**src/rtl/vcore_pkg.sv**
```systemverilog
// Shared types and widths for the exe -> writeback response path.
package vcore_pkg;

    localparam int VCORE_OPCODE_W = 6;
    localparam int VCORE_VRF_ID_W = 2;
    localparam int VCORE_VDP_W    = 32;

    // One completed vector operation on its way to VRF writeback.
    typedef struct packed {
        logic [VCORE_OPCODE_W-1:0] opcode;
        logic [4:0]                vdst0_addr;
        logic [VCORE_VRF_ID_W-1:0] vdst1_id;
        logic                      wr_en;
        logic [VCORE_VDP_W-1:0]    wdata;
    } vcore_exe_wb_rsp_t;

endpackage

```
**src/rtl/vcore_ppln_exe_wb_rsp_if.sv**
```systemverilog
// Completion (exe -> block) and response (block -> writeback) handshakes.
interface vcore_ppln_exe_wb_rsp_if;
    import vcore_pkg::*;

    logic              cpl_valid;
    logic              cpl_ready;
    vcore_exe_wb_rsp_t cpl_data;
    logic              rsp_valid;
    logic              rsp_ready;
    vcore_exe_wb_rsp_t rsp_data;

    // Environment side: drives completions, consumes responses.
    modport master (
        output cpl_valid, cpl_data, rsp_ready,
        input  cpl_ready, rsp_valid, rsp_data
    );

    // Response block side.
    modport slave (
        input  cpl_valid, cpl_data, rsp_ready,
        output cpl_ready, rsp_valid, rsp_data
    );
endinterface

```
**src/rtl/vcore_exe_wb_fifo.sv**
```systemverilog
// In-order completion buffer: storage array, wrapping pointers, occupancy.
module vcore_exe_wb_fifo
    import vcore_pkg::*;
#(
    parameter int DEPTH = 4
) (
    input  logic              clk,
    input  logic              rst,
    input  logic              push,
    input  logic              pop,
    input  vcore_exe_wb_rsp_t wr_data,
    output vcore_exe_wb_rsp_t rd_data,
    output logic              full,
    output logic              empty
);
    localparam int PTR_W = $clog2(DEPTH);
    localparam int CNT_W = $clog2(DEPTH + 1);

    logic [PTR_W-1:0]  wr_ptr;
    logic [PTR_W-1:0]  rd_ptr;
    logic [CNT_W-1:0]  count;
    vcore_exe_wb_rsp_t mem [DEPTH];

    // Explicit wrap so non-power-of-two depths stay in range.
    function automatic logic [PTR_W-1:0] next_ptr(input logic [PTR_W-1:0] ptr);
        return (ptr == PTR_W'(DEPTH - 1)) ? '0 : ptr + 1'b1;
    endfunction

    // Pointer and occupancy bookkeeping.
    always_ff @(posedge clk) begin
        // NOTE: non-blocking assignments let every register see pre-edge values.
        if (rst) begin
            wr_ptr <= '0;
            rd_ptr <= '0;
            count  <= '0;
        end else begin
            if (push) wr_ptr <= next_ptr(wr_ptr);
            if (pop)  rd_ptr <= next_ptr(rd_ptr);
            case ({push, pop})
                2'b10:   count <= count + 1'b1;
                2'b01:   count <= count - 1'b1;
                default: count <= count;
            endcase
        end
    end

    // Payload write; at full with a simultaneous pop the slot being read is
    // overwritten only at the edge, after the head has been consumed.
    always_ff @(posedge clk) begin
        // NOTE: payload RAM is deliberately unreset; valid is tracked by count.
        if (push) mem[wr_ptr] <= wr_data;
    end

    assign rd_data = mem[rd_ptr];
    assign full    = (count == CNT_W'(DEPTH));
    assign empty   = (count == '0);

endmodule

```
**src/rtl/vcore_ppln_exe_wb_rsp.sv**
```systemverilog
// Exe -> writeback response buffer with issue-credit return to dispatch.
module vcore_ppln_exe_wb_rsp
    import vcore_pkg::*;
#(
    parameter int DEPTH = 4
) (
    input  logic                         clk,
    input  logic                         rst,
    input  logic                         issue_fire,
    output logic                         credit_avail,
    output logic [$clog2(DEPTH+1)-1:0]   credit_cnt,
    output logic                         err_credit,
    vcore_ppln_exe_wb_rsp_if.slave       wb
);
    localparam int CNT_W = $clog2(DEPTH + 1);

    logic full;
    logic empty;
    logic push;
    logic pop;

    // No bypass: a fresh completion only becomes visible once stored.
    assign wb.cpl_ready = ~full | wb.rsp_ready;
    assign wb.rsp_valid = ~empty;
    assign push         = wb.cpl_valid & wb.cpl_ready;
    assign pop          = wb.rsp_valid & wb.rsp_ready;

    vcore_exe_wb_fifo #(
        .DEPTH (DEPTH)
    ) u_fifo (
        .clk     (clk),
        .rst     (rst),
        .push    (push),
        .pop     (pop),
        .wr_data (wb.cpl_data),
        .rd_data (wb.rsp_data),
        .full    (full),
        .empty   (empty)
    );

    // Credit counter: issue spends, pop returns; out-of-range moves saturate and flag.
    always_ff @(posedge clk) begin
        if (rst) begin
            credit_cnt <= CNT_W'(DEPTH);
            err_credit <= 1'b0;
        end else begin
            case ({issue_fire, pop})
                2'b10: begin
                    if (credit_cnt == '0) err_credit <= 1'b1;
                    else                  credit_cnt <= credit_cnt - 1'b1;
                end
                2'b01: begin
                    if (credit_cnt == CNT_W'(DEPTH)) err_credit <= 1'b1;
                    else                             credit_cnt <= credit_cnt + 1'b1;
                end
                default: credit_cnt <= credit_cnt;
            endcase
        end
    end

    assign credit_avail = (credit_cnt != '0);

endmodule
```
**src/flat_wrapper.sv**
```systemverilog
// flat-port wrapper written by rule: the top's interface ports become plain ports
module vcore_ppln_exe_wb_rsp_flat import vcore_pkg::*;
#(
    parameter int DEPTH = 4
)
  (clk, rst, issue_fire, credit_avail, credit_cnt, err_credit, wb_cpl_valid, wb_cpl_data, wb_rsp_ready, wb_cpl_ready, wb_rsp_valid, wb_rsp_data);
  vcore_ppln_exe_wb_rsp_if wb_i ();
  input  logic clk;
  input  logic rst;
  input  logic issue_fire;
  output logic credit_avail;
  output logic [$clog2(DEPTH+1)-1:0] credit_cnt;
  output logic err_credit;
  input wire logic [$bits(wb_i.cpl_valid)-1:0] wb_cpl_valid;
  input wire logic [$bits(wb_i.cpl_data)-1:0] wb_cpl_data;
  input wire logic [$bits(wb_i.rsp_ready)-1:0] wb_rsp_ready;
  output wire logic [$bits(wb_i.cpl_ready)-1:0] wb_cpl_ready;
  output wire logic [$bits(wb_i.rsp_valid)-1:0] wb_rsp_valid;
  output wire logic [$bits(wb_i.rsp_data)-1:0] wb_rsp_data;
  assign wb_i.cpl_valid = wb_cpl_valid;
  assign wb_i.cpl_data = wb_cpl_data;
  assign wb_i.rsp_ready = wb_rsp_ready;
  assign wb_cpl_ready = wb_i.cpl_ready;
  assign wb_rsp_valid = wb_i.rsp_valid;
  assign wb_rsp_data = wb_i.rsp_data;
  vcore_ppln_exe_wb_rsp #(.DEPTH(DEPTH)) u_core (.clk(clk), .rst(rst), .issue_fire(issue_fire), .credit_avail(credit_avail), .credit_cnt(credit_cnt), .err_credit(err_credit), .wb(wb_i));
endmodule
```
**config.mk**
```make
export PLATFORM = ihp-sg13g2
export DESIGN_NAME = vcore_ppln_exe_wb_rsp_flat
export DESIGN_NICKNAME = d
export VERILOG_FILES = /design/src/rtl/vcore_pkg.sv /design/src/rtl/vcore_ppln_exe_wb_rsp_if.sv /design/src/rtl/vcore_exe_wb_fifo.sv /design/src/rtl/vcore_ppln_exe_wb_rsp.sv /design/src/flat_wrapper.sv
export SDC_FILE = /design/constraint.sdc
export NUM_CORES = 1
export LEC_CHECK = 0
export BUFFER_PORTS_ARGS = -buffer_cell sg13g2_buf_2
export CAP_MARGIN = 20
export CELL_PAD_IN_SITES_DETAIL_PLACEMENT = 0
export CELL_PAD_IN_SITES_GLOBAL_PLACEMENT = 1
export CORE_MARGIN = 20
export CORE_UTILIZATION = 34
export DETAILED_ROUTE_END_ITERATION = 6
export PLACE_DENSITY_LB_ADDON = 0.1
export SLEW_MARGIN = 15
export SYNTH_ARGS = -nofsm -noshare
export SYNTH_HDL_FRONTEND = slang
export SYNTH_SLANG_ARGS = --single-unit
```
**constraint.sdc**
```tcl
create_clock -name clk -period 1.8 [get_ports clk]
set_clock_uncertainty 0.15 [all_clocks]
set_input_delay 0.27 -clock clk [delete_from_list [all_inputs] [get_ports clk]]
set_output_delay 0.27 -clock clk [all_outputs]
set_load 0.02 [all_outputs]
```
==> results of run 1 <==
[worst max path at each step]
stage,start,endpoint,slack [ps]
final,flop,wb_rsp_data[34],110
after global placement,wb_rsp_ready,u_core.u_fifo.mem[1][41],240
after CTS,flop,wb_rsp_data[34],70
after detailed placement,wb_rsp_ready,u_core.u_fifo.mem[1][42],210
after floorplan,flop,wb_rsp_data[10],480
after global routing,flop,wb_rsp_data[34],30
[repair_timing]
action / 4_1_cts / 5_1_grt
hold buffers: 47 / 0
setup buffers: 3 / 0
gates resized for setup: 3 / 0
endpoints found under the setup margin: 34 / 0
hold endpoints to repair: 188 / 0
[per-layer routing]
layer / part of all wire [%] / track usage, %
Metal5: 0 / 0
Metal4: 0.17 / 0
Metal3: 46 / 9.61
Metal2: 54 / 13.7
[logic make-up after synthesis]
logic type | share of synthesized area [%]
AOI/OAI and AO/OA | 1.09
other | 0.0440
xor gates and xnor gates | 0.440
and+or+nand+nor | 2.26
buffers and inverters | 6.43
DFF | 58.5
muxes | 31.3
[worst max-delay path, cell delays in order, from the launching register on]
cell and delay (ps):
dfrbpq_2 220, buf_8 120, buf_2 160, mux4_1 280, buf_2 110
[area by class of cell]
class / count / area, sq um
fillers: 2701 / 26600
tie cells: 197 / 1430
inverters: 8 / 50.8
multi-input cells: 293 / 5780
clock inverters: 5 / 27.2
clock buffers: 49 / 1500
flip-flops and latches: 197 / 9650
repair buffers: 208 / 2330
[cell usage in the layout (no fill, tap or decap), types with 3 or more instances in the layout]
cell type / n
a221oi_1: 3
mux2_1: 180
inv_1: 11
nor2_1: 15
xnor2_1: 4
nor3_2: 4
dlygate4sd3_1: 47
mux4_1: 46
nand2_1: 3
buf_1: 26
mux2_2: 7
buf_16: 16
tiehi: 197
buf_8: 41
buf_2: 121
nand3_1: 4
nor3_1: 3
buf_4: 6
o21ai_1: 3
dfrbpq_1: 195
[flip-flops by register name, summed over array words and instances (netlist names), named ones only]
name / cells
u_core.u_fifo.rd_ptr: 2
u_core.err_credit: 1
u_core.u_fifo.mem: 184
u_core.credit_cnt: 3
u_core.u_fifo.wr_ptr: 2
u_core.u_fifo.count: 3
[power groups by stage]
stage	clock network (uW)	logic (uW)	registers, uW
after floorplan	0	1500	7870
after global placement	0	1910	8010
after detailed placement	0	1930	8060
after CTS	4080	2020	8010
after global routing	4260	2160	8090
final	3990	1980	7990
[metrics by stage]
step                hold slack, ps  worst slack, ps  cell area [sq um]  util, %  instances
finish                        41.7              110              20800     43.9        957
global route                  26.7             26.4              20800     43.9        957
CTS                           14.8             67.8              20800     43.9        957
detailed placement             159              212              18400     38.9        853
global placement               158              237              18400     38.9        853
floorplan                      148              476              17900        -        730
==> impl_results.md, run 1 <==
* CP required at 1380 ps
* Worst Path Max Fanout at 7
* Via count of the routed design at 5151
* Max-fanout violation count at 1
* Layout area overhead at 25.9%
* Die width at 260 um
* Synthesized flop and latch total at 197
* Chip height at between 200 and 300 um
* Worst-margin pin slew at between 300 and 400 ps
* Largest net degree at the start of global routing at 17
* Worst-Skew Late Latency at between 300 and 400 ps
* Final setup viols at 0
* Synth warn at 1
* Port buffer count at 103
* N_diodes at 0
* Final hold vios at 0
* Metal4 WL at 49 um
* Synth Flop Type: dfrbpq_1
* Global route overflow at 0
* Comb power frac at 14.2%
* DRC at 0
* Total track usage at under 10%
* Core box area at approximately 47000 sq um
* Post-synthesis sequential area ratio at 58.5%
* Max-capacitance violation count at 0
* Largest cells by area after synthesis: dfrbpq_1 (58%), mux2_1 (20%), mux4_1 (11%), buf_16 (4.7%), buf_8 (0.86%)
* Hold WC Path Type: in -> reg
* Failing checks: max-fanout violations
* Max clock buf depth at 3
* Switching part of the total power at 18.1%
* CTS tree: built
* Worst Hold Path EP: u_core.u_fifo.wr_ptr[0]
* Initial antenna violation count at 0
* Root Driver: buf_8
* CP arrival at 1270 ps
* Clock power share at 28.6%
* Share of layout cells above drive strength 1 at 21.3%
* Post-synth top cells: dfrbpq_1 (197), mux2_1 (180), mux4_1 (46)
* Total routed wirelength at 28800 um
* Hold depth at 5
* GPL Wtd Cong at 0.529
* Row count at 57
* Final nets at around 1000
* Worst Reg-to-Reg Cells at 6
* Kind of critical path: reg -> out
* Top achievable clock speed at 0.592 GHz
* Library cells used by synthesis at 34
* DPL Wire Length at 21600 um
* Minimum clock period at 1690 ps
* Setup_tns at 0 ps
* Reg clk slew, reported paths at about 30 ps
* Startpoint types: flop
* Boundary pin count at around 100
* Tcrit/Tclk final at a little over nine tenths
* Routed length on Metal3 at 13200 um
* Initial DRC Count at 125
* Die area at 67800 sq um
* Initial Util at 34.8%
* Cells after synthesis at approximately 530
* Leak at 1.82 uW
* Critical R2R Capture: u_core.u_fifo.mem[1][40]
* Slew Limit Fails at 0
* Power per cell area at 671 nW/um^2
* DR pass1 iterations at 4
* CTS HTree Levels at 5
* Worst r2r src: u_core.u_fifo.count[0]
* Top-count cell post-synth: dfrbpq_1
* Top-area cell type share of the netlist area at 58.5%
* Kind of end point of the critical path: primary output
* Metal2 WL at 15500 um
* VDD IR max at 5.01 mV
* Hold Crit Start: wb_cpl_valid
* Psw at 2520 uW
* Vias per Instance at 5.38
* Avg Cell Area, Syn at a little over 30 sq um
* R2R Setup Slk at between 200 and 300 ps
* RSZ-0062 raised after global routing: no
* Clock Sink Count at 197
* Wire length of the first global-routing pass at ~44000 um
* Slew HR at a little under 90%
* Post-Synthesis Cell Area at 16500 sq um
* Seq pwr share at 57.3%
* Int Pwr at 11400 uW
* Status: finished with violations
* Leading area contributor after synthesis: dfrbpq_1
* Design Power at between 10000 and 15000 uW
* WL/cell at 30.1 um
* TAP cells at 0
* Num CTS Buffers at 49
* Vias in the first global route at 5998
* Final ANT Viol Nets at 0
(Power assumes the default switching activity.)
==> inputs of run 2 (changes only) <==
--- a/config.mk
+++ b/config.mk
@@ -11,8 +11,9 @@
 export CELL_PAD_IN_SITES_GLOBAL_PLACEMENT = 1
 export CORE_MARGIN = 20
 export CORE_UTILIZATION = 34
+export CTS_BUF_LIST = sg13g2_buf_4
 export DETAILED_ROUTE_END_ITERATION = 6
-export PLACE_DENSITY_LB_ADDON = 0.1
+export PLACE_DENSITY = 0.64
 export SLEW_MARGIN = 15
 export SYNTH_ARGS = -nofsm -noshare
 export SYNTH_HDL_FRONTEND = slang
==> impl_results.md, run 2 (same netlist as run 1, synthesis figures left out) <==
* Hold depth at 5 (unchanged)
* Top achievable clock speed at 0.594 GHz (was 0.592 GHz)
* Slew HR at 89.7% (was 86.9%)
* Max reg flops at 184 (unchanged)
* Worst Path Max Fanout at 6 (was 7)
* Fin Hold WS at 41.3 ps (was 41.7 ps)
* Die width at 260 um (unchanged)
* Root Driver: buf_4 (was buf_8)
* Final ANT Viol Nets at 0 (unchanged)
* DPL Wire Length at 20200 um (was 21600 um)
* Critical Path, Cell by Cell: buf_4 -> mux4_1 -> buf_2 (was buf_8 -> buf_2 -> mux4_1 -> buf_2)
* Int Pwr at 9780 uW (was 11400 uW)
* GPL Wtd Cong at 0.517 (was 0.529)
* Buf/Inv on CP at 2 (was 3)
* Slew Limit Fails at 0 (unchanged)
* Power per cell area at 597 nW/um^2 (was 671 nW/um^2)
* Status: finished with violations (unchanged)
* Final setup viols at 0 (unchanged)
* N_diodes at 0 (unchanged)
* CP arrival at 1260 ps (was 1270 ps)
* Commonest non-fill, non-tap cell in the layout: tiehi (unchanged)
* VDD IR max at 5.98 mV (was 5.01 mV)
* Worst-margin pin slew at 259 ps (was 330 ps)
* Largest net degree at the start of global routing at 17 (unchanged)
* Worst Reg-to-Reg Cells at 6 (unchanged)
* Area of the multi-input gates at 5780 sq um (unchanged)
* Global route overflow at 0 (unchanged)
* Biggest register: u_core.u_fifo.mem (unchanged)
* Max-fanout violation count at 1 (unchanged)
* R2R Setup Slk at 260 ps (was 280 ps)
* Row count at 57 (unchanged)
* Boundary pin count at 104 (unchanged)
* Via count of the routed design at 5102 (was 5151)
* CTS HTree Levels at 5 (unchanged)
* Worst path top cell family by delay: buffers and inverters (unchanged)
* Clock Sink Count at 197 (unchanged)
* Comb power frac at 16.5% (was 14.2%)
* Kind of end point of the critical path: primary output (unchanged)
* Slowest cell on the critical path: mux4_1 (unchanged)
* Max-capacitance violation count at 0 (unchanged)
* TAP cells at 0 (unchanged)
* Design Power at 12000 uW (was 14000 uW)
* Wire length of the first global-routing pass at 41600 um (was 44100 um)
* Switching part of the total power at 18.3% (was 18.1%)
* WL/cell at 28.6 um (was 30.1 um)
* Initial Util at 34.8% (unchanged)
* Commonest non-fill, non-tap cells in the layout: tiehi (197), dfrbpq_1 (195), mux2_1 (180), buf_2 (119), buf_4 (56) (was tiehi (197), dfrbpq_1 (195), mux2_1 (180), buf_2 (121), dlygate4sd3_1 (47))
* Total track usage at 5.37% (was 5.72%)
* Chip height at 260 um (unchanged)
* Tcrit/Tclk final at 93.6% (was 93.9%)
* Register area at 9650 sq um (unchanged)
* DRC at 0 (unchanged)
* Layout area overhead at 21.4% (was 25.9%)
* Initial antenna violation count at 0 (unchanged)
* Port buffer count at 103 (unchanged)
* Final nets at 1005 (unchanged)
* Clock power share at 17.0% (was 28.6%)
* Initial DRC Count at 183 (was 125)
* Critical R2R Capture: u_core.u_fifo.mem[1][26] (was u_core.u_fifo.mem[1][40])
* Worst Hold Path EP: u_core.u_fifo.count[2] (was u_core.u_fifo.wr_ptr[0])
* # fillers at 2762 (was 2701)
* Total routed wirelength at 27400 um (was 28800 um)
* CTS tree: built (unchanged)
* Share of layout cells above drive strength 1 at 21.2% (was 21.3%)
* Kind of critical path: reg -> out (unchanged)
* Num CTS Buffers at 49 (unchanged)
* DR pass1 iterations at 4 (unchanged)
* Vias per Instance at 5.33 (was 5.38)
* Worst r2r src: u_core.u_fifo.count[0] (unchanged)
* Hold Crit Start: wb_cpl_valid (unchanged)
* Reg clk slew, reported paths at 50 ps (was 30 ps)
* Hold WC Path Type: in -> reg (unchanged)
* Leak at 1.83 uW (was 1.82 uW)
* CP required at 1380 ps (about the same)
* RSZ-0062 raised after global routing: yes (was no)
* Worst-Skew Late Latency at 400 ps (was 370 ps)
* Core box area at 47400 sq um (unchanged)
* Failing checks: max-fanout violations (unchanged)
* Vias in the first global route at 5919 (was 5998)
* Die area at 67800 sq um (unchanged)
* Psw at 2180 uW (was 2520 uW)
* Largest regs: u_core.u_fifo.mem (184), u_core.credit_cnt (3), u_core.u_fifo.count (3) (unchanged)
* Startpoint types: flop (unchanged)
* Crit-path max cell delay at 290 ps (was 280 ps)
* Minimum clock period at 1680 ps (was 1690 ps)
* Max clock buf depth at 3 (unchanged)
* Final hold vios at 0 (unchanged)
* Seq pwr share at 66.5% (was 57.3%)
## run 2: worst max path at each step
stage          depth (start not counted)                  endpoint  slack, ps    startpoint
2_1_floorplan                          3           wb_rsp_data[10]        480          flop
3_3_place_gp                           7  u_core.u_fifo.mem[1][18]        220  wb_rsp_ready
3_5_place_dp                           7  u_core.u_fifo.mem[1][44]        180  wb_rsp_ready
4_1_cts                                3           wb_rsp_data[35]          5          flop
5_1_grt                                3           wb_rsp_data[35]        -20          flop
6_report                               3           wb_rsp_data[35]        120          flop
## run 2: power by group through the flow
stage                     Sequential [uW]  Clock (uW)  Combinational [uW]
final                                7960        2030                1970
after global placement               8050           0                1880
after global routing                 8060        2280                2140
after floorplan                      7870           0                1500
after CTS                            7970        2110                1980
after detailed placement             8050           0                1890
## run 2: routing by layer
layer	share of wire [%]	GRT usage (%)	vias to the layer above	routed length, um
Metal5	0	0	-	0
Metal4	0.75	0	0	205
Metal3	46	9.18	15	12700
Metal2	53	12.6	2255	14500
Metal1	-	-	2832	-
## run 2: area by class of cell
cell class              count  share of cell area (%)
multi-input cells         293                    28.9
tie cells                 197                    7.13
clock inverters             5                   0.136
clock buffers              49                    3.55
flip-flops and latches    197                    48.2
repair buffers            208                    11.9
inverters                   8                   0.253
## run 2: timing repair
| item | in CTS | in global routing |
|---|---|---|
| setup endpoints to repair | 41 | 27 |
| hold buffers | 48 | 0 |
| setup buffers | 0 | 4 |
| gates resized for setup | 7 | 9 |
| hold endpoints to repair | 189 | 0 |
## run 2: worst reg2reg max path, delay by kind of cell, from the launching register on
kind | cells | stage delay (ps)
buffers and inverters | 2 | 390
muxes | 1 | 200
and+or+nand+nor | 2 | 200
AOI/OAI and AO/OA | 1 | 190
DFF | 1 | 290
## run 2: stage by stage
stage	TNS (ps)	worst slack, ps	util (%)	instances	instance area, sq um
2_1_floorplan	0	476	-	730	17900
3_3_place_gp	0	215	38.8	851	18400
3_5_place_dp	0	181	38.8	851	18400
4_1_cts	0	5.44	42.1	953	19900
5_1_grt	-70.5	-24.2	42.3	957	20000
6_report	0	116	42.3	957	20000
==> inputs of run 3 (changes only) <==
--- a/config.mk
+++ b/config.mk
@@ -13,7 +13,7 @@
 export CORE_UTILIZATION = 34
 export CTS_BUF_LIST = sg13g2_buf_4
 export DETAILED_ROUTE_END_ITERATION = 6
-export PLACE_DENSITY = 0.64
+export PLACE_DENSITY = 0.66
 export SLEW_MARGIN = 15
 export SYNTH_ARGS = -nofsm -noshare
 export SYNTH_HDL_FRONTEND = slang
==> constraint.sdc (replaced) <==
create_clock -name clk -period 1.45 [get_ports clk]
set_clock_uncertainty 0.15 [all_clocks]
set_input_delay 0.2175 -clock clk [delete_from_list [all_inputs] [get_ports clk]]
set_output_delay 0.2175 -clock clk [all_outputs]
set_load 0.02 [all_outputs]
==> impl_results.md, run 3 (same netlist as run 1, synthesis figures left out) <==
* Startpoint types: flop (unchanged)
* Clock power share at 17.1% (was 17.0%)
* Metal2 WL at 14700 um (was 14500 um)
* Initial DRC Count at 135 (was 183)
* Critical Path, Cell by Cell: buf_8 -> buf_8 -> mux4_1 -> buf_2 (was buf_4 -> mux4_1 -> buf_2)
* Leak at 1.83 uW (about the same)
* Comb power frac at 17.0% (was 16.5%)
* Switching part of the total power at 18.3% (about the same)
* Seq pwr share at 65.9% (was 66.5%)
* Final ANT Viol Nets at 0 (unchanged)
* Buf/Inv on CP at 3 (was 2)
* Die width at 260 um (unchanged)
* DPL Wire Length at 20100 um (was 20200 um)
* Initial antenna violation count at 0 (unchanged)
* Largest net degree at the start of global routing at 17 (unchanged)
* Slowest cell on the critical path: mux4_1 (unchanged)
* Num CTS Buffers at 49 (unchanged)
* Hold WC Path Type: in -> reg (unchanged)
* Vias in the first global route at 5952 (was 5919)
* Core box area at 47400 sq um (unchanged)
* Worst path top cell family by delay: buffers and inverters (unchanged)
* Final setup viols at 46 (was 0)
* RSZ-0062 raised after global routing: yes (unchanged)
* Register area at 9660 sq um (was 9650 sq um)
* CTS HTree Levels at 5 (unchanged)
* Largest regs: u_core.u_fifo.mem (184), u_core.credit_cnt (3), u_core.u_fifo.count (3) (unchanged)
* Int Pwr at 12200 uW (was 9780 uW)
* WL/cell at 28.4 um (was 28.6 um)
* CP required at 1080 ps (was 1380 ps)
* TAP cells at 0 (unchanged)
* Chip height at 260 um (unchanged)
* VDD IR max at 8.55 mV (was 5.98 mV)
* Final hold vios at 0 (unchanged)
* Routed length on Metal3 at 12500 um (was 12700 um)
* Final WS setup at -118 ps (was 116 ps)
* Row count at 57 (unchanged)
* Layout area overhead at 23.7% (was 21.4%)
* Final nets at 1009 (was 1005)
* CP arrival at 1200 ps (was 1260 ps)
* Crit-path max cell delay at 260 ps (was 290 ps)
* Worst Path Max Fanout at 8 (was 6)
* Worst Reg-to-Reg Cells at 6 (unchanged)
* Max-capacitance violation count at 0 (unchanged)
* Psw at 2740 uW (was 2180 uW)
* Area of the multi-input gates at 5780 sq um (unchanged)
* Wire length of the first global-routing pass at 41700 um (was 41600 um)
* Kind of end point of the critical path: primary output (unchanged)
* Slew HR at 88.9% (was 89.7%)
* Initial Util at 34.8% (unchanged)
* Total routed wirelength at 27300 um (was 27400 um)
* R2R Setup Slk at 80 ps (was 260 ps)
* Clock Sink Count at 197 (unchanged)
* Setup_tns at -3380 ps (was 0 ps)
* Metal4 WL at 63 um (was 205 um)
* Port buffer count at 103 (unchanged)
* Commonest non-fill, non-tap cells in the layout: tiehi (197), dfrbpq_1 (193), mux2_1 (180), buf_2 (114), buf_4 (58) (was tiehi (197), dfrbpq_1 (195), mux2_1 (180), buf_2 (119), buf_4 (56))
* Share of layout cells above drive strength 1 at 23.2% (was 21.2%)
* Max reg flops at 184 (unchanged)
* Minimum clock period at 1570 ps
* CP dominant cell by count: buf_8
* Via count of the routed design at 5131 (was 5102)
* Max clock buf depth at 3 (unchanged)
* Kind of critical path: reg -> out (unchanged)
* Max-fanout violation count at 1 (unchanged)
* CTS tree: built (unchanged)
* Placed Instance Area at 18700 sq um (was 18400 sq um)
* Global route overflow at 0 (unchanged)
* Design Power at 15000 uW (was 12000 uW)
* Die area at 67800 sq um (unchanged)
* Commonest non-fill, non-tap cell in the layout: tiehi (unchanged)
* Critical path depth at 4 (was 3)
* Total track usage at 5.38% (was 5.37%)
* Power per cell area at 733 nW/um^2 (was 597 nW/um^2)
* Status: finished with violations (unchanged)
* Biggest register: u_core.u_fifo.mem (unchanged)
* N_diodes at 0 (unchanged)
* Design area at 20400 sq um (was 20000 sq um)
* DRC at 0 (unchanged)
* Worst-Skew Late Latency at 400 ps (about the same)
* GPL Wtd Cong at 0.526 (was 0.517)
* Boundary pin count at 104 (unchanged)
* Top achievable clock speed at around 0.64 GHz
* Reg clk slew, reported paths at 40 ps (was 50 ps)
* Hold depth at 6 (was 5)
* Slew Limit Fails at 0 (unchanged)
* # fillers at 2736 (was 2762)
* Worst-margin pin slew at 278 ps (was 259 ps)
* Vias per Instance at 5.34 (was 5.33)
* DR pass1 iterations at 4 (unchanged)
* Tcrit/Tclk final at 108%
* Post-route core utilization at 43.1% (was 42.3%)
* Root Driver: buf_4 (unchanged)
* Failing checks: max-fanout violations, negative setup slack (was max-fanout violations)
run 3: cell types whose count changed in the layout (fill, tap and decap cells not counted), sizes merged:
cell | previous run | this run
dlygate4sd3 | 48 | 49
buf | 209 | 212
run 3: worst paths after layout:
kind,start,to
worst max-delay path,flop,wb_rsp_data[18]
worst min register to register,u_core.u_fifo.mem[1][9],u_core.u_fifo.mem[1][9]
worst max register to register,u_core.u_fifo.count[1],u_core.u_fifo.mem[0][33]
worst min-delay path,wb_rsp_ready,u_core.u_fifo.rd_ptr[0]
run 3: area by class of cell:
class | instances | share of cell area, %
clock inverters | 5 | 0.133
tie cells | 197 | 7.00
repair buffers | 212 | 13.5
clock buffers | 49 | 3.48
multi-input cells | 293 | 28.3
flip-flops and latches | 197 | 47.3
inverters | 8 | 0.249
run 3: power groups by stage:
stage	logic [uW]	registers, uW	clock network (uW)
finish	2550	9860	2550
global route	2760	9980	2880
CTS	2580	9880	2650
floorplan	1870	9770	0
detailed placement	2420	9980	0
global placement	2400	9970	0
run 3: metal layers:
metal / share of wire (%) / global-route usage (%)
Metal4: 0.23 / 0
Metal3: 46 / 9.08
Metal2: 54 / 12.8
Metal5: 0 / 0
run 3: worst reg2reg max path, delay by kind of cell (launching register included):
family	cells	stage delay, ps
flops	1	230
buf+inv	2	300
compound gates	1	170
simple gates	2	240
mux	1	160
run 3: what timing repair did:
item / in CTS / in global routing
hold endpoints to repair: 197 / 0
setup buffers: 1 / 3
pin swaps: 1 / 1
hold buffers: 49 / 0
gates resized for setup: 22 / 8
setup endpoints to repair: 47 / 47
run 3: per-stage QoR:
step / hold slack [ps] / instances / worst slack (ps)
floorplan: 148 / 730 / 179
global placement: 158 / 855 / 63.3
detailed placement: 159 / 855 / 15.0
CTS: 60.2 / 959 / -168
global route: 59.5 / 961 / -218
finish: 92.4 / 961 / -118
